`src/rtl/bus_rr_sequencer_pkg.sv`:
```
// Shared types and defaults for the main-bus round-robin sequencer.
package bus_rr_sequencer_pkg;

  localparam int NUM_MASTERS             = 4;
  localparam int DEFAULT_CLK_MAX_TIMEOUT = 12;

  typedef enum logic [2:0] {
    IDLE,
    GRANT,
    STROBE,
    RELEASE,
    ERROR
  } arb_state_t;

endpackage

```
`src/rtl/bus_rr_sequencer_picker.sv`:
```
// rr_priority_picker: combinational round-robin pick, searching from index last+1
// upward (wrapping) and returning the first requester as one-hot, index and valid.
module rr_priority_picker #(
  parameter int N  = 4,
  parameter int IW = $clog2(N)
) (
  input  logic [N-1:0]  req,
  input  logic [IW-1:0] last,
  output logic [N-1:0]  gnt,
  output logic [IW-1:0] idx,
  output logic          valid
);

  int cand;

  always_comb begin
    // NOTE: every combinational output gets a default first so no path infers a latch.
    gnt   = '0;
    idx   = '0;
    valid = 1'b0;
    cand  = 0;
    for (int k = 1; k <= N; k++) begin
      cand = (int'(last) + k) % N;
      if (!valid && req[IW'(cand)]) begin
        valid = 1'b1;
        idx   = IW'(cand);
      end
    end
    if (valid) gnt[idx] = 1'b1;
  end

endmodule

```
`src/rtl/bus_rr_sequencer.sv`:
```
// Round-robin arbiter and transaction sequencer for the 16-bit main bus.
// Build option BUS_RR_STICKY_ERROR_EN turns error_o into a flag held until reset.
module bus_rr_sequencer #(
  parameter int NUM_MASTERS     = bus_rr_sequencer_pkg::NUM_MASTERS,
  parameter int CLK_MAX_TIMEOUT = bus_rr_sequencer_pkg::DEFAULT_CLK_MAX_TIMEOUT,
  parameter int STROBE_CYCLES   = 1
) (
  input  logic                   clk,
  input  logic                   reset_n,
  input  logic [NUM_MASTERS-1:0] barq_i,
  input  logic                   address_valid_i,
  output logic [NUM_MASTERS-1:0] bagd_o,
  output logic                   target_ready_o,
  output logic                   data_strobe_o,
  output logic                   error_o,
  output logic                   busy_o
);
  import bus_rr_sequencer_pkg::*;

  localparam int LW = $clog2(NUM_MASTERS);
  localparam int CW = $clog2(CLK_MAX_TIMEOUT + 1);
  // GRANT lasts CLK_MAX_TIMEOUT+1 cycles before the timeout fires.
  localparam logic [CW-1:0] TIMEOUT_TERM = CW'(CLK_MAX_TIMEOUT);
  localparam logic [CW-1:0] STROBE_TERM  = CW'(STROBE_CYCLES - 1);

  arb_state_t             state, state_n;
  logic [CW-1:0]          cnt, cnt_n;
  logic [LW-1:0]          last_grant, last_n;
  logic [NUM_MASTERS-1:0] win_n;
  logic [NUM_MASTERS-1:0] pick_gnt;
  logic [LW-1:0]          pick_idx;
  logic                   pick_valid;
  logic                   on_bus_n;

  rr_priority_picker #(.N(NUM_MASTERS), .IW(LW)) u_picker (
    .req   (barq_i),
    .last  (last_grant),
    .gnt   (pick_gnt),
    .idx   (pick_idx),
    .valid (pick_valid)
  );

  // One counter serves as the decode timeout in GRANT and the strobe width in STROBE.
  always_comb begin
    state_n = state;
    cnt_n   = cnt;
    last_n  = last_grant;
    win_n   = bagd_o;
    unique case (state)
      IDLE: if (pick_valid) begin
        state_n = GRANT;
        win_n   = pick_gnt;
        last_n  = pick_idx;
        cnt_n   = '0;
      end
      GRANT: begin
        cnt_n = cnt + 1'b1;
        if ((barq_i & bagd_o) == '0) begin
          state_n = RELEASE;
        end else if (address_valid_i) begin
          state_n = STROBE;
          cnt_n   = '0;
        end else if (cnt == TIMEOUT_TERM) begin
          state_n = ERROR;
        end
      end
      STROBE: begin
        cnt_n = cnt + 1'b1;
        if (cnt == STROBE_TERM) state_n = RELEASE;
      end
      RELEASE: state_n = IDLE;
      ERROR:   state_n = IDLE;
      default: state_n = IDLE;
    endcase
  end

  assign on_bus_n = (state_n == GRANT) || (state_n == STROBE);

  // Outputs are registered from the next state so they line up with the state register.
  always_ff @(posedge clk or negedge reset_n) begin
    if (!reset_n) begin
      state          <= IDLE;
      cnt            <= '0;
      last_grant     <= LW'(NUM_MASTERS - 1);
      bagd_o         <= '0;
      target_ready_o <= 1'b0;
      data_strobe_o  <= 1'b0;
      error_o        <= 1'b0;
      busy_o         <= 1'b0;
    end else begin
      // NOTE: sequential state uses non-blocking assignments so every register samples pre-edge values.
      state          <= state_n;
      cnt            <= cnt_n;
      last_grant     <= last_n;
      bagd_o         <= on_bus_n ? win_n : '0;
      target_ready_o <= on_bus_n;
      data_strobe_o  <= (state_n == STROBE);
      busy_o         <= (state_n != IDLE);
`ifdef BUS_RR_STICKY_ERROR_EN
      error_o        <= error_o | (state_n == ERROR);
`else
      error_o        <= (state_n == ERROR);
`endif
    end
  end

endmodule
```
`config.mk`:
```
export PLATFORM = ihp-sg13g2
export DESIGN_NAME = bus_rr_sequencer
export DESIGN_NICKNAME = d
export VERILOG_FILES = /design/src/rtl/bus_rr_sequencer_pkg.sv /design/src/rtl/bus_rr_sequencer_picker.sv /design/src/rtl/bus_rr_sequencer.sv
export SDC_FILE = /design/constraint.sdc
export NUM_CORES = 1
export LEC_CHECK = 0
export ABC_AREA = 0
export BUFFER_PORTS_ARGS = -buffer_cell sg13g2_buf_2
export CELL_PAD_IN_SITES_DETAIL_PLACEMENT = 1
export CELL_PAD_IN_SITES_GLOBAL_PLACEMENT = 1
export CORE_MARGIN = 22
export CORE_UTILIZATION = 41
export CTS_BUF_LIST = sg13g2_buf_4
export CTS_CLUSTER_SIZE = 4
export DETAILED_ROUTE_END_ITERATION = 6
export GPL_TIMING_DRIVEN = 0
export PLACE_DENSITY = 0.89
export SYNTH_ARGS = -nofsm -noshare
export SYNTH_HDL_FRONTEND = slang
export SYNTH_SLANG_ARGS = --single-unit
export TNS_END_PERCENT = 50
```
`constraint.sdc`:
```
create_clock -name clk -period 1.1 [get_ports clk]
set_input_delay 0.11 -clock clk [delete_from_list [all_inputs] [get_ports clk]]
set_output_delay 0.11 -clock clk [all_outputs]
set_load 0.01 [all_outputs]
```
Word level (Yosys, flattened, before mapping)
Cells that the tools add are included.

Word-level logic and storage cells: 80. Input bits: 7. Output and inout bits: 8. Flip-flop bits (word level): 17.

Eq/ne operators: 9. Reduce and logical (&&, ||, !) cells: 16. $add $sub $neg: 5. Bitwise gates (word level): 1. Multiplexer cells: 35. Order comparisons: 6.

Operator list (count): 2-to-1 mux 4 bit (6); less-than comparator 2 x 4 -> 1 bit (second input constant) (4); 2-to-1 mux 3 bit (5); 2-to-1 mux 1 bit (13); one-hot mux 4 bit (3 select lines) (1); one-hot mux 3 bit (3 select lines) (1); binary-select mux 1 bit (select 2 bit) (4); zero test 4 bit (2); 2-to-1 mux 2 bit (4); equality test 3 x 1 -> 1 bit (second input constant) (2); equality test 3 x 2 -> 1 bit (second input constant) (2); AND reduction 2 bit (3); nonzero test 3 bit (2); adder 2 x 1 -> 2 bit (second input constant) (2); adder 2 bit (second input constant) (2); adder 4 x 1 -> 4 bit (second input constant) (1); AND 4 bit (1); equality test 4 bit (second input constant) (1); logical AND 1 bit (4); inequality test 2 bit (second input constant) (2); equality test 3 bit (second input constant) (1); zero test 1 bit (3); zero test 3 bit (1); less-than comparator 2 x 3 -> 1 bit (second input constant) (1); 4 further kinds (4).

Depth between registers and ports, before layout
Gate-level depths: netlist (run 1).

Depth after elaboration: 21. Depth in mapped cells: 7. Depth with buffers taken out: 6.

Modules after synthesis
From an unflattened synthesis (run 1), not the netlist that was laid out.

Cell total of the unflattened synthesis: 122. Area, all modules: 1768.9 µm².

Modules (own cells, without submodules): bus_rr_sequencer (instances 1, sequential area each 783.8 µm², area each 1409.7 µm², cells each 88); rr_priority_picker (instances 1, sequential area each 0.0 µm², area each 359.2 µm², cells each 34).

Worst setup path before layout (run 1)
Ideal clock, no wire load.

Kind: register to register. Start: reg cnt[0]. End: reg bagd_o[0]. Slack: 42 ps. Arrival: 931 ps. Required time: 972 ps. Stages on the path, launching flop included: 8. Path buffers: 1. Cells stage by stage: dfrbpq_1 > buf_8 > or4_1 > mux2_1 > nor3_2 > a21o_2 > xor2_1 > a21oi_1.

Longest elaborated chain between the ends: 9.

Ends and longest elaborated chain: start, declared (RTL line bus_rr_sequencer.sv:27) `logic [CW-1:0] cnt, cnt_n;`; start signal, assigned (RTL line bus_rr_sequencer.sv:93) `cnt <= cnt_n;`; equality test 4 bit (RTL line bus_rr_sequencer.sv:63) `end else if (cnt == TIMEOUT_TERM) begin`; 2-to-1 mux 3 bit (RTL line bus_rr_sequencer.sv:63); 2-to-1 mux 3 bit (RTL line bus_rr_sequencer.sv:60) `end else if (address_valid_i) begin`; 2-to-1 mux 3 bit (RTL line bus_rr_sequencer.sv:58) `if ((barq_i & bagd_o) == '0) begin`; one-hot mux 3 bit (3 select lines) * (RTL line bus_rr_sequencer.sv:49) `unique case (state)`; net state_n[0] (RTL line bus_rr_sequencer.sv:26) `arb_state_t state, state_n;`; equality test 3 x 1 -> 1 bit / equality test 3 x 2 -> 1 bit (equally long branches) (RTL line bus_rr_sequencer.sv:77) `assign on_bus_n = (state_n == GRANT) || (state_n == STROBE);`; logical OR 1 bit * (RTL line bus_rr_sequencer.sv:77); inequality test 2 x 1 -> 1 bit (no source line) / inequality test 2 bit (equally long branches); AND reduction 2 bit (no source line); end signal, assigned (RTL line bus_rr_sequencer.sv:95) `bagd_o <= on_bus_n ? win_n : '0;`; end, declared (RTL line bus_rr_sequencer.sv:12) `output logic [NUM_MASTERS-1:0] bagd_o,`.

Mark *: on every way through the listed nets, which the timed path passes. The rest lies on a longest branch. A chain may end at the register's enable or synchronous reset.

Final worst setup path (run 1)
Start: reg cnt[3]. End: reg bagd_o[3].

The elaborated chain is that of the path after synthesis.

==> results.sh, run 1 <==
export IMPL_status="finished with violations"
export IMPL_violations="negative setup slack"
export IMPL_cts_hold_fix_buffers=0
export IMPL_grt_pass1_vias=800
export IMPL_vias_per_cell=6.15
export IMPL_track_usage_pct=4.24
export IMPL_placedCellCount=115
export IMPL_yosys_area_top_type="dfrbpq_1"
export IMPL_worst_setup_path_start_kind="flip-flop"
export IMPL_rsz0062_at_grt="true"
export IMPL_drv_slew=0
export IMPL_drv_fanout=0
export IMPL_hpwl_um=2400
export IMPL_min_path_type="in -> async"
export IMPL_route_detailed_drc=0
export IMPL_synth_commonest_cells="17 x nand2_1, 16 x dfrbpq_1, 9 x inv_1"
export IMPL_power_frac_comb_pct=37.8
export IMPL_area_growth_pct=19.9
export IMPL_slew_headroom_pct=91.1
export IMPL_tap_cell_count=0
export IMPL_cellPowerDensity_mw_per_mm2=1350
export IMPL_fill_cells=267
export IMPL_rows=16
export IMPL_max_freq_mhz=903
export IMPL_leakage_uw=0.111
export IMPL_die_w_um=106
export IMPL_power_switching_uw=822
export IMPL_h_tree_depth=2
export IMPL_drtIter0Drc=31
export IMPL_endpoint_kind="flip-flop"
export IMPL_cts_root_buf="buf_4"
export IMPL_setup_ws_ns=-0.00765
export IMPL_min_period_over_period_pct=101
export IMPL_finalClockSkew_ns=0.00236
export IMPL_ys_top_cells_by_area="dfrbpq_1 49%, nand2_1 7.8%, a21oi_1 4.6%, o21ai_1 3.4%, inv_1 3.1%"
export IMPL_finalNetCount=137
export IMPL_syn_num_nets=105
export IMPL_gp_congestion=0.485
export IMPL_ys_ff_latch=16
export IMPL_min_period_ns=1.11
export IMPL_grt_pass1_wl_um=5110
export IMPL_synth_top_area_share_pct=49.5
export IMPL_clockBufferDepth=2
export IMPL_drive_gt1_share_pct=29.7
export IMPL_intPower_uw=1740
export IMPL_switching_share_pct=32.1
export IMPL_numClockSinks=16
export IMPL_grt_busiest_layer="Metal2"
export IMPL_grt_max_degree=9
export IMPL_hold_ws_ns=0.0899
export IMPL_portBuffers=14
export IMPL_gr_usage_metal3_pct=5.40
export IMPL_ys_types=26
export IMPL_ff2ff_path_depth=7
export IMPL_pin_count=15
export IMPL_r2r_setup_slack_ns=-0.008
export IMPL_synth_cells=98
export IMPL_seqPwrFrac_pct=50.8
export IMPL_timing_rr_end="bagd_o[3]"
export IMPL_finalWirelength_um=3270
export IMPL_irDropWorstVdd_v=0.0110
export IMPL_die_area_sq_mm=0.0113
export IMPL_timing_hold_violations_final=0
export IMPL_setup_viol=2
export IMPL_synth_main_ff_cell="dfrbpq_1"
export IMPL_ys_seq_area_share_pct=49.5
export IMPL_use_metal4_pct=0
export IMPL_syn_area_sq_mm=0.00158
export IMPL_stdcell_count=128
export IMPL_post_synth_top_count_cell="nand2_1"
export IMPL_num_vias=787
export IMPL_reg2reg_from="cnt[3]"
export IMPL_die_h_um=106
export IMPL_antennaDiodeCount=0
export IMPL_antenna_found_initial=0
export IMPL_clk_latency_ns=0.18
export IMPL_power_share_clock_pct=11.4
export IMPL_first_pass_iters=4
export IMPL_crit_fanout=5
export IMPL_stdcell_area_sq_mm=0.00190
export IMPL_multi_input_area_sq_um=758
export IMPL_arrival_ns=1.17
export IMPL_ys_warn_count=1
export IMPL_floorplan_initialDensity_pct=42.3
export IMPL_crit_required_ns=1.16
export IMPL_avgRoutedWirePerCell_um=25.6
export IMPL_ff_latch_area_sq_um=795
export IMPL_path_clk_slew_ns=0.04
export IMPL_cts_buffers=5
export IMPL_core_sq_mm=0.00374
export IMPL_cts_tree="done"
export IMPL_drv_cap=0
export IMPL_critPathKind="reg -> reg"
export IMPL_dpl_cell_area_sq_mm=0.00173
export IMPL_max_slew_worst_pin_slew_ns=0.224
export IMPL_overflow=0
export IMPL_syn_area_per_cell_sq_um=16.2
export IMPL_ant_nets=0
export IMPL_post_place_ws_ns=-0.223
export IMPL_grtUsagemetal2_pct=12.6
## logic make-up after synthesis
| logic type | synth area share, % |
|---|---|
| AOI/OAI and AO/OA | 15.5 |
| xor gates and xnor gates | 1.83 |
| buffers and inverters | 5.04 |
| DFF | 49.5 |
| muxes | 2.29 |
| and+or+nand+nor | 25.9 |
## routing by layer
| layer | vias to the layer above | wire length, um |
|---|---|---|
| Metal1 | 415 | - |
| Metal2 | 366 | 1950 |
| Metal3 | 6 | 1260 |
| Metal5 | - | 0 |
| Metal4 | 0 | 67 |
## layout by cell type (no fill, tap or decap), drive strengths merged, types with 3 or more instances in the layout
| cell | netlist | layout |
|---|---|---|
| a21o | 4 | 4 |
| a21oi | 8 | 8 |
| a221oi | 3 | 3 |
| buf | 2 | 32 |
| dfrbpq | 16 | 16 |
| inv | 9 | 9 |
| nand2 | 17 | 17 |
| nor2 | 6 | 6 |
| nor2b | 3 | 3 |
| nor3 | 6 | 6 |
| o21ai | 6 | 6 |
## stage by stage
stage | TNS, ns | utilization, % | power (uW)
6_report | -0.00804 | 50.7 | 2560
5_1_grt | -0.310 | 50.7 | 2720
4_1_cts | 0 | 50.0 | 2560
3_5_place_dp | -1.08 | 46.3 | 2140
3_3_place_gp | -0.330 | 45.7 | 2080
2_1_floorplan | 0 | - | 1850
## cell type report
| type | count | share of cell area [%] |
|---|---|---|
| Buffer | 1 | 0.382 |
| Clock buffer | 5 | 3.82 |
| Inverter | 9 | 2.58 |
| Multi-Input combinational cell | 71 | 39.9 |
| Sequential cell | 16 | 41.8 |
| Timing Repair Buffer | 26 | 11.5 |
## power by group through the flow
| stage | combinational, uW | sequential (uW) | clock (uW) |
|---|---|---|---|
| after floorplan | 567 | 1280 | 0 |
| after global placement | 805 | 1280 | 0 |
| after detailed placement | 848 | 1290 | 0 |
| after CTS | 966 | 1300 | 297 |
| after global routing | 1080 | 1320 | 317 |
| final | 969 | 1300 | 291 |
## timing repair
| item | CTS | global route |
|---|---|---|
| gates resized for setup | 12 | 4 |
| setup buffers | 5 | 5 |
| endpoints found under the setup margin | 5 | 8 |
| pin swaps | 2 | 1 |
| gates cloned | 0 | 0 |
## critical path, stage by stage, from the launching register on
cell      delay (ns)
dfrbpq_2        0.20
or4_1           0.20
mux2_1          0.13
nor3_2          0.07
a21o_2          0.10
xor2_1          0.11
buf_2           0.14
a21oi_2         0.05
## state kept, by name, summed over array words and instances (netlist names)
signal,flops
data_strobe_o,1
target_ready_o,1
bagd_o,4
error_o,1
last_grant,2
cnt,4
busy_o,1
state,2
## how the worst max path moves through the flow
| stage | from | endpoint | depth (start not counted) |
|---|---|---|---|
| 2_1_floorplan | cnt[0] | bagd_o[0] | 7 |
| 3_3_place_gp | cnt[0] | bagd_o[0] | 7 |
| 3_5_place_dp | cnt[0] | bagd_o[2] | 8 |
| 4_1_cts | cnt[0] | bagd_o[2] | 8 |
| 5_1_grt | cnt[3] | bagd_o[3] | 7 |
| 6_report | cnt[3] | bagd_o[3] | 7 |
No activity file was read; power rests on OpenSTA's default activity.
==> inputs of run 2 (changes only) <==
- SKIP_CTS_REPAIR_TIMING: default -> 1
==> results.sh, run 2 (synthesized netlist as in run 1, its figures left out) <==
export IMPL_power_share_clock_pct=11.2
export IMPL_power_switching_uw=819
export IMPL_first_pass_iters=3
export IMPL_gp_congestion=0.485
export IMPL_placedCellCount=115
export IMPL_portBuffers=14
export IMPL_drv_fanout=0
export IMPL_max_slew_worst_pin_slew_ns=0.227
export IMPL_die_w_um=106
export IMPL_h_tree_depth=2
export IMPL_worst_setup_path_start_kind="flip-flop"
export IMPL_finalClockSkew_ns=0.00262
export IMPL_path_cells="buf_8, or4_1, mux2_1, nor3_2, a21o_2, xor2_1, buf_2, a21oi_2"
export IMPL_rsz0062_at_grt="true"
export IMPL_tap_cell_count=0
export IMPL_clockBufferDepth=2
export IMPL_final_util_pct=50.7
export IMPL_leakage_uw=0.112
export IMPL_drv_cap=0
export IMPL_cts_tree="done"
export IMPL_antenna_found_initial=0
export IMPL_critPathSlowestCell="dfrbpq_2"
export IMPL_setup_ws_ns=-0.0366
export IMPL_endpoint_kind="flip-flop"
export IMPL_cts_root_buf="buf_4"
export IMPL_numClockSinks=16
export IMPL_switching_share_pct=31.7
export IMPL_min_period_ns=1.14
export IMPL_finalWirelength_um=3190
export IMPL_vias_per_cell=6.17
export IMPL_area_growth_pct=19.8
export IMPL_intPower_uw=1770
export IMPL_clk_latency_ns=0.18
export IMPL_finalNetCount=135
export IMPL_final_cell_mix="16 x nand2_1, 16 x buf_2, 9 x inv_1, 9 x dfrbpq_1, 8 x buf_1"
export IMPL_stdcell_count=126
export IMPL_status="finished with violations"
export IMPL_max_freq_mhz=880
export IMPL_fill_cells=267
export IMPL_post_place_ws_ns=-0.223
export IMPL_grt_max_degree=9
export IMPL_track_usage_pct=3.98
export IMPL_critical_path_max_stage_delay_ns=0.19
export IMPL_drtIter0Drc=18
export IMPL_arrival_ns=1.19
export IMPL_core_sq_mm=0.00374
export IMPL_hold_ws_ns=0.0930
export IMPL_die_h_um=106
export IMPL_ant_nets=0
export IMPL_setup_viol=5
export IMPL_seqPwrFrac_pct=50.6
export IMPL_drive_gt1_share_pct=31.0
export IMPL_avgRoutedWirePerCell_um=25.3
export IMPL_reg_largest_list="bagd_o x4, cnt x4"
export IMPL_rows=16
export IMPL_slew_headroom_pct=90.9
export IMPL_min_period_over_period_pct=103
export IMPL_pin_count=15
export IMPL_critPathKind="reg -> reg"
export IMPL_hpwl_um=2400
export IMPL_crit_required_ns=1.16
export IMPL_timing_hold_violations_final=0
export IMPL_min_path_type="in -> async"
export IMPL_route_detailed_drc=0
export IMPL_crit_fanout=5
export IMPL_die_area_sq_mm=0.0113
export IMPL_grt_pass1_wl_um=4840
export IMPL_grt_pass1_vias=785
export IMPL_num_vias=777
export IMPL_cellPowerDensity_mw_per_mm2=1360
export IMPL_floorplan_initialDensity_pct=42.3
export IMPL_drv_slew=0
export IMPL_path_clk_slew_ns=0.04
export IMPL_irDropWorstVdd_v=0.0146
export IMPL_power_frac_comb_pct=38.2
export IMPL_overflow=0
export IMPL_violations="negative setup slack"
export IMPL_antennaDiodeCount=0
export IMPL_cts_buffers=5
## run 2: cell type report
cell class	instances	area [sq um]	share of cell area [%]
multi-input combinational	71	753	39.7
sequential	16	797	42.0
clock buffer	5	72.6	3.82
buffer	1	7.26	0.382
timing repair buffer	24	220	11.6
inverter	9	49.0	2.58
## run 2: metal layers
metal	vias up	routed length, um	track usage (%)
Metal5	-	0	0
Metal4	0	0	0
Metal3	0	1250	5.46
Metal2	365	1950	11.3
Metal1	412	-	-
## run 2: stage by stage
stage	setup TNS [ns]	total power, uW	area, sq um
6_report	-0.138	2580	1900
5_1_grt	-0.504	2750	1900
4_1_cts	-1.14	2430	1810
3_5_place_dp	-1.08	2140	1730
3_3_place_gp	-0.330	2080	1710
2_1_floorplan	0	1850	1580
## run 2: path summary, 6_finish.rpt
check                                 end  slack [ns]       startpoint  cells after the start
max                             bagd_o[3]       -0.04           cnt[0]                      8
min                        target_ready_o        0.09          reset_n                      1
max reg2reg                     bagd_o[3]       -0.04           cnt[0]                      8
min reg2reg                     bagd_o[0]        0.33        bagd_o[0]                      2
max in group asynchronous       bagd_o[1]        0.46          reset_n                      3
min in group clk                  error_o        0.15  address_valid_i                      3
## run 2: power by group through the flow
stage,registers (uW),clock network (uW),logic (uW)
after floorplan,1280,0,567
after global placement,1280,0,805
after detailed placement,1290,0,848
after CTS,1280,297,853
after global routing,1330,316,1100
final,1310,289,987
## run 2: critical path, delay by kind of cell, from the launching register on
kind / cells / cell delay (ns)
buffers and inverters: 2 / 0.22
AOI/OAI and AO/OA: 2 / 0.15
muxes: 1 / 0.13
xor gates and xnor gates: 1 / 0.11
DFF: 1 / 0.19
and+or+nand+nor: 2 / 0.23
